`config.mk`:
```
export PLATFORM = asap7
export DESIGN_NAME = dmem_port_arbiter
export DESIGN_NICKNAME = d
export VERILOG_FILES = /design/src/rtl/dmem_port_arbiter.sv
export SDC_FILE = /design/constraint.sdc
export NUM_CORES = 1
export LEC_CHECK = 0
export BUFFER_PORTS_ARGS = -buffer_cell BUFx2_ASAP7_75t_R
export CAP_MARGIN = 40
export CORE_AREA = 1 1 13.5 13.7
export CORNER = TC
export DETAILED_ROUTE_END_ITERATION = 7
export DIE_AREA = 0 0 14.5 14.7
export SYNTH_ARGS = -nofsm -noshare
export SYNTH_HDL_FRONTEND = slang
export SYNTH_SLANG_ARGS = --single-unit
```
`constraint.sdc`:
```
# times in ps, capacitances in fF
create_clock -name clk -period 660 [get_ports clk]
set_input_delay 66 -clock clk [delete_from_list [all_inputs] [get_ports clk]]
set_output_delay 66 -clock clk [all_outputs]
set_load 2 [all_outputs]
```
`src/rtl/dmem_port_arbiter.sv`:
```
// Two-master front end for the single-port data memory. cpu and nic share one dmem port,
// and read data returns to the granted master one cycle after acceptance.
module dmem_port_arbiter #(
  parameter int CPU_PRIORITY = 1,
  parameter int STARVE_LIMIT = 4,
  parameter int DATA_W       = 64,
  parameter int ADDR_W       = 8
) (
  input  logic              clk,
  input  logic              reset_n,
  input  logic              cpu_req_valid,
  output logic              cpu_req_ready,
  input  logic              cpu_req_wr,
  input  logic [ADDR_W-1:0] cpu_req_addr,
  input  logic [DATA_W-1:0] cpu_req_data,
  output logic              cpu_rsp_valid,
  output logic [DATA_W-1:0] cpu_rsp_data,
  input  logic              nic_req_valid,
  output logic              nic_req_ready,
  input  logic              nic_req_wr,
  input  logic [ADDR_W-1:0] nic_req_addr,
  input  logic [DATA_W-1:0] nic_req_data,
  output logic              nic_rsp_valid,
  output logic [DATA_W-1:0] nic_rsp_data,
  output logic              memEn,
  output logic              memWrEn,
  output logic [ADDR_W-1:0] memAddr,
  output logic [DATA_W-1:0] dataIn,
  input  logic [DATA_W-1:0] dataOut
);

  localparam logic [3:0] LIMIT = 4'(STARVE_LIMIT);

  function automatic logic [3:0] satInc(input logic [3:0] cnt);
    return (cnt >= LIMIT) ? LIMIT : cnt + 4'd1;
  endfunction

  logic       rrLastNic;
  logic [3:0] starveCnt;
  logic       grantCpu_p0;
  logic       grantNic_p0;
  logic       vldCpu_p1;
  logic       vldNic_p1;

  // Stage p0: combinational grant and dmem drive; everything is held off while in reset
  always_comb begin
    grantCpu_p0 = 1'b0;
    grantNic_p0 = 1'b0;
    if (reset_n) begin
      if (cpu_req_valid && nic_req_valid) begin
        if (CPU_PRIORITY != 0) grantNic_p0 = (starveCnt == LIMIT);
        else                   grantNic_p0 = !rrLastNic;
        grantCpu_p0 = !grantNic_p0;
      end else begin
        grantCpu_p0 = cpu_req_valid;
        grantNic_p0 = nic_req_valid;
      end
    end
  end

  assign cpu_req_ready = grantCpu_p0;
  assign nic_req_ready = grantNic_p0;

  always_comb begin
    memEn   = 1'b0;
    memWrEn = 1'b0;
    memAddr = '0;
    dataIn  = '0;
    if (grantCpu_p0) begin
      memEn   = 1'b1;
      memWrEn = cpu_req_wr;
      memAddr = cpu_req_addr;
      dataIn  = cpu_req_data;
    end else if (grantNic_p0) begin
      memEn   = 1'b1;
      memWrEn = nic_req_wr;
      memAddr = nic_req_addr;
      dataIn  = nic_req_data;
    end
  end

  // Stage p1: arbitration history and pending read responses
  always_ff @(posedge clk or negedge reset_n) begin
    if (!reset_n) begin
      rrLastNic <= 1'b1;
      starveCnt <= '0;
      vldCpu_p1 <= 1'b0;
      vldNic_p1 <= 1'b0;
    end else begin
      if (grantCpu_p0 || grantNic_p0) rrLastNic <= grantNic_p0;
      if (!nic_req_valid || grantNic_p0) starveCnt <= '0;
      else                               starveCnt <= satInc(starveCnt);
      vldCpu_p1 <= grantCpu_p0 && !cpu_req_wr;
      vldNic_p1 <= grantNic_p0 && !nic_req_wr;
    end
  end

  // dmem presents read data in the cycle after the accepting edge
  assign cpu_rsp_valid = vldCpu_p1;
  assign nic_rsp_valid = vldNic_p1;
  assign cpu_rsp_data  = vldCpu_p1 ? dataOut : '0;
  assign nic_rsp_data  = vldNic_p1 ? dataOut : '0;

endmodule
```
==> out/metrics.yaml, run 1 <==
final_layout:
  fin_cells: 749
  fin_nets: 872
  insertedDiodeCount: 0
  layout-drive-gt1-share_pct: 86.0
  fin_area_sq_um: 57.6
  post-route-util_pct: 37.2
  n_fill_cell: 812
  syn2layout_area_growth_pct: 114
floorplan:
  initial_core_util_pct: 17.4
  fp.dieArea_sq_um: 213
  core-area_sq_um: 155
  rows: 46
  die_y_um: 14.7
  fp.dieW_um: 14.5
  num_io_pins: 420
critical_path:
  slowest_delay_ps: 83
  slowest_stage: "OAI21x1"
  crit_path_cell_trace: "NAND2x2 > OAI21x1 > BUFx3 > AO32x1 > BUFx2"
  critPathRequiredTime_ps: 594
  cp_data_arrival_time_ps: 373
  crit_path_start_kind: "register"
  r2r_setup_slack_ps: 352
  critPathMaxFanout: 47
  cp-end-kind: "output port"
  crit_type: "reg2out"
drt:
  wl_per_cell_um: 2.23
  totalWireLength_um: 1670
  vias: 4593
  vias_per_cell: 6.13
  ant_nets: 0
  drtIter0Drc: 133
  route.detailed.drc: 0
  dr.pass1.iters: 4
logic_synthesis:
  synth_area_leaders: "AND2x2, AO32x1, BUFx2"
  synth_top_area_share_pct: 43.5
  netlist_area_sq_um: 26.9
  syn_area_per_cell_sq_um: 0.101
  ys_seq_elements: 5
  yosysSeqAreaShare_pct: 7.04
  synth_top_area_cell: "AND2x2"
  syn_inst: 266
  yosys_warnings: 1
  yosysUniqueCellTypes: 18
clock_network:
  cts_buffers: 3
  clock_path_buffers: 2
  cts_num_sinks: 5
  postCtsSetupBuffers: 0
  root_buffer: "BUFx4"
  cts.clk_slew.worst_paths_ps: 11
  cts_resized: 0
  htreeDepth: 1
  cts.hold.buffers_added: 0
  clock_latency_ps: 45
  cts_tree: "built"
timing:
  fin_crit_ps: 439
  hold_viol_final: 0
  period_share_pct: 66.5
  fin_skew_ps: 0.601
  tightest_slew_ps: 234
  rsz0062_at_grt: "no"
  relSlewSlack_pct: 26.8
  setup_viol: 0
  final_max_slew_viol_count: 0
  setup_tns_ps: 0
  fmax_mhz: 2280
global_route:
  grt_max_degree: 77
  grt_usage_pct: 8.87
  grt_overflow: 0
  grt_pass1_wl_um: 2390
  grt_pass1_vias: 4559
placement:
  io_buffer_count: 419
  hpwl_um: 1450
  place_congestion: 0.664
  dp_cells: 745
  placed_area_sq_um: 57.2
flow_run:
  maxCapViolCount: 0
pwr:
  power_uw: 89.4
  power_density_nw_per_um2: 1550
  p_leak_uw: 0.0626
  vdd_drop_max_mv: 0.508
status:
  status: "completed"
hold_path:
  hp-class: "in2async"
[metal layers]
| layer | vias up | routed length [um] | GRT usage (%) |
|---|---|---|---|
| M7 | - | 0 | 0 |
| M6 | 2 | 0 | 0 |
| M5 | 6 | 219 | 6.57 |
| M4 | 204 | 360 | 7.80 |
| M3 | 572 | 636 | 15.2 |
| M2 | 2051 | 455 | 14.9 |
| M1 | 1758 | - | - |
[worst max-delay path: cells and delay by family (launching register included)]
| family | cells | cell delay, ps |
|---|---|---|
| flops | 1 | 74 |
| simple gates | 1 | 16 |
| buf+inv | 2 | 102 |
| compound gates | 2 | 117 |
[Yosys cell counts (all sizes together)]
master and n:
AO21 1, BUF 38, OA211 1, AND3 1
NAND2 1, DFFASRHQN 5, OA31 1, AND2 134
OAI21 1, AO32 73, AOI211 1, OA21 1
XOR2 1, TIEHI 1, INV 6
[power breakdown]
part           leakage (uW)  internal (uW)  total (uW)  switching (uW)
clock              0.000426           9.53        13.0            3.46
combinational        0.0614           38.7        69.7            30.9
sequential         0.000752           6.23        6.79           0.561
[registers in the layout (all words and copies together) (netlist names)]
| signal | cells |
|---|---|
| starveCnt | 3 |
| cpu_rsp_valid | 1 |
| nic_rsp_valid | 1 |
[placed cells by master, fill, tap and decap left out]
cell / n
AO32x1: 73
OA211x2: 1
BUFx3: 2
INVx1: 5
OAI21x1: 1
AND2x2: 134
DFFASRHQNx1: 5
AND3x1: 1
BUFx2: 420
INVx2: 1
AO21x1: 1
TIEHIx1: 5
NAND2x2: 1
AOI211x1: 1
XOR2x2: 1
BUFx4: 3
OA21x2: 1
OA31x2: 1
[cells by family after synthesis]
group                  Yosys count  share of synthesized area [%]
XOR/XNOR                         1                          0.596
buffers and inverters           44                           13.2
AND/OR/NAND/NOR                136                           44.4
AO/OA/AOI/OAI                   79                           34.7
flip-flops                       5                           7.04
other                            1                          0.162
[cell type report]
cell class	instances	area [sq um]	area share [%]
clock buffers	4	0.379	0.658
inverters	6	0.277	0.481
multi-input cells	216	21.4	37.2
flip-flops and latches	5	1.90	3.29
well taps	92	2.68	4.66
tie cells	5	0.219	0.380
repair buffers	421	30.7	53.3
[final timing paths]
check / from / endpoint / cells after the start
hold / removal: reset_n / cpu_rsp_valid / 1
hold reg to reg: starveCnt[0] / starveCnt[0] / 1
setup / recovery: starveCnt[0] / dataIn[59] / 5
max in group asynchronous: reset_n / starveCnt[2] / 1
setup reg to reg: starveCnt[0] / nic_rsp_valid / 4
min in group clk: nic_req_wr / nic_rsp_valid / 3
[metrics by stage]
stage          setup slack (ps)  hold WS (ps)
5_1_grt                     212          19.9
2_1_floorplan               387          44.8
4_1_cts                     231          18.4
3_3_place_gp                267          66.8
6_report                    221          19.0
3_5_place_dp                273          66.4
Power figures use the tool's default switching activity.
==> inputs of run 2 (changes only) <==
Clock period 660 ps to 370 ps, I/O delays scaled along.
==> run 2 against run 1 <==
Net effect:
- global-route usage decreased by 0.062 points
- register-to-register slack got worse by 190 ps
- power up 80%
- sequential share of layout area about the same
- via count decreased by 0.41%
- clock power is 78% higher
- cell count grew 0.93%
- worst setup slack lost 180 ps
- routed wire length shrank 0.84%
- combinational power increased by 81%
- critical path type unchanged
==> out/metrics.yaml, run 2 (same netlist as run 1, synthesis figures left out) <==
final_layout:
  largest_register: "starveCnt"
  final_common_cell: "BUFx2"
  layout-drive-gt1-share_pct: 86.1
  fin_nets: 879
  layout_common_cells: "BUFx2, AND2x2, AO32x1"
  syn2layout_area_growth_pct: 117
  insertedDiodeCount: 0
  largest_register_ffs: 3
drt:
  route.detailed.drc: 0
  wl_m3_um: 638
  ant_nets: 0
  m4_length_um: 351
  wl_m2_um: 463
  vias_per_cell: 6.05
  dr.pass1.iters: 4
  wl_per_cell_um: 2.19
  vias: 4574
  drtIter0Drc: 157
  totalWireLength_um: 1660
clock_network:
  postCtsSetupBuffers: 0
  root_buffer: "BUFx4"
  cts_num_sinks: 5
  cts_buffers: 3
  cts_tree: "built"
  clock_path_buffers: 2
  htreeDepth: 1
  cts.clk_slew.worst_paths_ps: 11
  cts_resized: 0
  clock_latency_ps: 45
placement:
  place_congestion: 0.623
  io_buffer_count: 419
  hpwl_um: 1450
critical_path:
  critPathMaxFanout: 46
  r2r_end: "nic_rsp_valid"
  crit_path_start_kind: "register"
  reg2reg_from: "starveCnt[0]"
  critPathLaunch: "starveCnt[0]"
  critPathRequiredTime_ps: 333
  r2r_setup_slack_ps: 165
  critPathCapture: "dataIn[30]"
  crit_type: "reg2out"
  cp-end-kind: "output port"
  r2r_cells: 4
  cp_data_arrival_time_ps: 288
hold_path:
  hp-class: "in2async"
timing:
  fmax_mhz: 3080
  hold_viol_final: 0
  setup_tns_ps: 0
  relSlewSlack_pct: 66.3
  final_max_slew_viol_count: 0
  fin_crit_ps: 325
  setup_viol: 0
  tightest_slew_ps: 108
  rsz0062_at_grt: "no"
  fin_skew_ps: 0.947
  timing.hold.ws_ps: 6.31
  period_share_pct: 87.7
global_route:
  grt_usage_pct: 8.81
  grt_pass1_wl_um: 2410
  grt_max_degree: 49
  grt_overflow: 0
  grt_pass1_vias: 4538
pwr:
  p_leak_uw: 0.0640
  power_density_nw_per_um2: 2750
  vdd_drop_max_mv: 0.733
floorplan:
  fp.dieArea_sq_um: 213
  fp.dieW_um: 14.5
  num_io_pins: 420
  initial_core_util_pct: 17.4
  core-area_sq_um: 155
  rows: 46
  die_y_um: 14.7
status:
  status: "completed"
flow_run:
  maxCapViolCount: 0
==> run 2: worst min path at each step <==
stage	start	endpoint	slack [ps]	depth (start not counted)
global placement	reset_n	starveCnt[0]	37	1
CTS	reset_n	starveCnt[0]	6	2
floorplan	reset_n	cpu_rsp_valid	16	0
detailed placement	reset_n	starveCnt[0]	37	1
global route	reset_n	starveCnt[0]	8	2
finish	reset_n	starveCnt[0]	6	2
==> run 2: what timing repair did <==
| item | 4_1_cts | 5_1_grt |
|---|---|---|
| hold buffers | 1 | 0 |
| setup endpoints to repair | 0 | 0 |
| hold endpoints to repair | 5 | 0 |
==> run 2: stage by stage <==
| step | instances | setup slack [ps] | area [sq um] | power, uW | util [%] |
|---|---|---|---|---|---|
| floorplan | 270 | 126 | 27.1 | 70.0 | - |
| global placement | 751 | 96.4 | 58.0 | 138 | 37.4 |
| detailed placement | 751 | 97.3 | 58.0 | 138 | 37.4 |
| CTS | 756 | 49.5 | 58.5 | 162 | 37.7 |
| global route | 756 | 33.8 | 58.5 | 168 | 37.7 |
| finish | 756 | 45.5 | 58.5 | 161 | 37.7 |
==> run 2: where the power goes <==
part	leakage [uW]	internal [uW]	switching, uW
logic	0.0628	70.1	55.5
clock network	0.000426	17.0	6.20
registers	0.000752	11.1	1.01
==> run 2: routing by layer <==
layer	vias up	GRT usage, %	part of all wire (%)
M7	-	0	0
M6	0	0	0
M5	0	5.68	12
M4	205	7.44	21
M3	568	15.2	38
M2	2029	15.6	28
M1	1772	-	-
==> run 2: worst max-delay path: stages, from the launching register on <==
cell and delay [ps]:
DFFASRHQNx1 76, NAND2x2 22, OAI21x1 14, BUFx3 46
AO32x1 49, BUFx2 24
==> run 2: area by class of cell <==
type / instances / area, sq um
fillers: 786 / 96.5
multi-input cells: 216 / 21.4
inverters: 6 / 0.277
well taps: 92 / 2.68
repair buffers: 428 / 31.6
clock buffers: 4 / 0.379
flip-flops and latches: 5 / 1.90
tie cells: 5 / 0.219
==> inputs of run 3 (changes only) <==
Settings changed: CELL_PAD_IN_SITES_DETAIL_PLACEMENT from default to 1, CELL_PAD_IN_SITES_GLOBAL_PLACEMENT from default to 2, CORE_AREA 1 1 13.5 13.7 to default, CORE_MARGIN from default to 1, CORE_UTILIZATION from default to 10, DIE_AREA 0 0 14.5 14.7 to default, PLACE_DENSITY_LB_ADDON from default to 0.1.
==> run 3 against run 2 <==
Net effect:
- first-iteration DRC count fell by 27%
- sequential power barely moved
- power rose by 0.28%
- clock skew rose by 0.33 ps
- register-to-register slack got worse by 46 ps
- combinational power barely moved
- count of clock-buffer cells in the layout did not move
- flip-flop and latch count did not move
- largest cell class unchanged
- largest power group unchanged
==> out/metrics.yaml, run 3 (same netlist as run 1, synthesis figures left out) <==
critical_path:
  slowest_delay_ps: 77
  crit_path_start_kind: "register"
  critPathMaxFanout: 76
  reg2reg_from: "starveCnt[0]"
  cp-end-kind: "output port"
  cp_data_arrival_time_ps: 315
  r2r_end: "cpu_rsp_valid"
  path_depth: 5
  crit_family: "compound AO/OA/AOI/OAI gates"
  r2r_cells: 4
  r2r_setup_slack_ps: 119
  crit_type: "reg2out"
  crit_path_cell_trace: "NAND2x2 > OA31x2 > BUFx6f > AO32x1 > BUFx2"
  critPathRequiredTime_ps: 333
  path_buf_inv: 2
  slowest_stage: "DFFASRHQNx1"
pwr:
  power_density_nw_per_um2: 2730
  p_leak_uw: 0.0641
  power_uw: 161
  vdd_drop_max_mv: 0.669
drt:
  dr.pass1.iters: 3
  ant_nets: 0
  wl_m2_um: 624
  vias_per_cell: 5.85
  route.detailed.drc: 0
  vias: 4580
  wl_m3_um: 712
  drtIter0Drc: 115
  wl_per_cell_um: 2.51
  totalWireLength_um: 1960
  m4_length_um: 386
floorplan:
  fp.dieArea_sq_um: 339
  fp.dieW_um: 18.4
  core-area_sq_um: 265
  initial_core_util_pct: 10.2
  die_y_um: 18.4
  rows: 60
  num_io_pins: 420
clock_network:
  cts.clk_slew.worst_paths_ps: 12
  root_buffer: "BUFx4"
  clock_path_buffers: 2
  cts_resized: 0
  postCtsSetupBuffers: 0
  cts_num_sinks: 5
  cts_tree: "built"
  clock_latency_ps: 45
  htreeDepth: 1
  cts_buffers: 3
timing:
  period_share_pct: 95.2
  relSlewSlack_pct: 51.0
  fin_skew_ps: 1.27
  setup_ws_ps: 17.8
  fin_crit_ps: 352
  tightest_slew_ps: 157
  rsz0062_at_grt: "no"
  final_max_slew_viol_count: 0
  fmax_mhz: 2840
  setup_viol: 0
  hold_viol_final: 0
  setup_tns_ps: 0
global_route:
  grt_overflow: 0
  grt_use_m4_pct: 6.00
  grt_pass1_vias: 4736
  grt_pass1_wl_um: 2790
  grt_usage_pct: 6.50
  grt_use_m2_pct: 11.6
  grt.busiest_layer: "M2"
  grt_max_degree: 78
  grt_use_m3_pct: 10.5
final_layout:
  layout_common_cells: "BUFx2, AND2x2, AO32x1"
  fin_cells: 783
  fin_nets: 878
  syn2layout_area_growth_pct: 120
  final_common_cell: "BUFx2"
  insertedDiodeCount: 0
  largest_register: "starveCnt"
  layout-drive-gt1-share_pct: 86.1
  largest_register_ffs: 3
status:
  status: "completed"
placement:
  hpwl_um: 1690
  dp_cells: 778
  io_buffer_count: 419
  dp_worst_setup_slack_ps: 83.3
  place_congestion: 0.569
hold_path:
  hp-class: "in2async"
flow_run:
  maxCapViolCount: 0
[run 3: changes by cell type in the layout (fill, tap and decap cells not counted)]
cell / delta
BUFx3: -2
BUFx6f: +1
[run 3: layer usage]
metal / share of wire, % / vias to the layer above
M3: 36 / 486
M5: 12 / 0
M1: - / 1770
M4: 20 / 192
M6: 0 / 0
M2: 32 / 2132
M7: 0 / -
[run 3: area by class of cell]
type,instances,area [sq um]
well taps,120,3.50
flip-flops and latches,5,1.90
repair buffers,427,31.5
multi-input cells,216,21.4
clock buffers,4,0.379
inverters,6,0.277
fillers,1545,206
tie cells,5,0.219
[run 3: how the worst max path moves through the flow]
| stage | from | slack (ps) | to |
|---|---|---|---|
| 6_report | starveCnt[0] | 18 | dataIn[59] |
| 5_1_grt | starveCnt[0] | 8 | dataIn[57] |
| 4_1_cts | starveCnt[0] | 34 | dataIn[45] |
| 3_5_place_dp | starveCnt[0] | 83 | dataIn[45] |
| 3_3_place_gp | starveCnt[0] | 88 | dataIn[57] |
| 2_1_floorplan | starveCnt[0] | 126 | dataIn[37] |
[run 3: power breakdown]
| part | internal [uW] | switching [uW] |
|---|---|---|
| combinational | 70.0 | 55.5 |
| sequential | 11.1 | 1.03 |
| clock | 17.0 | 6.68 |
[run 3: worst register-to-register path, delay by kind of cell, from the launching register on]
kind | cells | stage delay (ps)
buffers and inverters | 1 | 29
AND/OR/NAND/NOR | 2 | 98
AO/OA/AOI/OAI | 1 | 30
flip-flops | 1 | 77
[run 3: stage by stage]
step,hold slack (ps),utilization [%],area (sq um)
global route,7.92,22.3,59.2
floorplan,15.8,-,27.1
CTS,5.99,22.3,59.2
detailed placement,37.4,22.2,58.8
finish,5.28,22.3,59.2
global placement,37.1,22.2,58.8
[run 3: repair_timing]
action                                 CTS  global route
hold buffers                             1             0
setup endpoints to repair                0             0
endpoints found under the hold margin    5             0
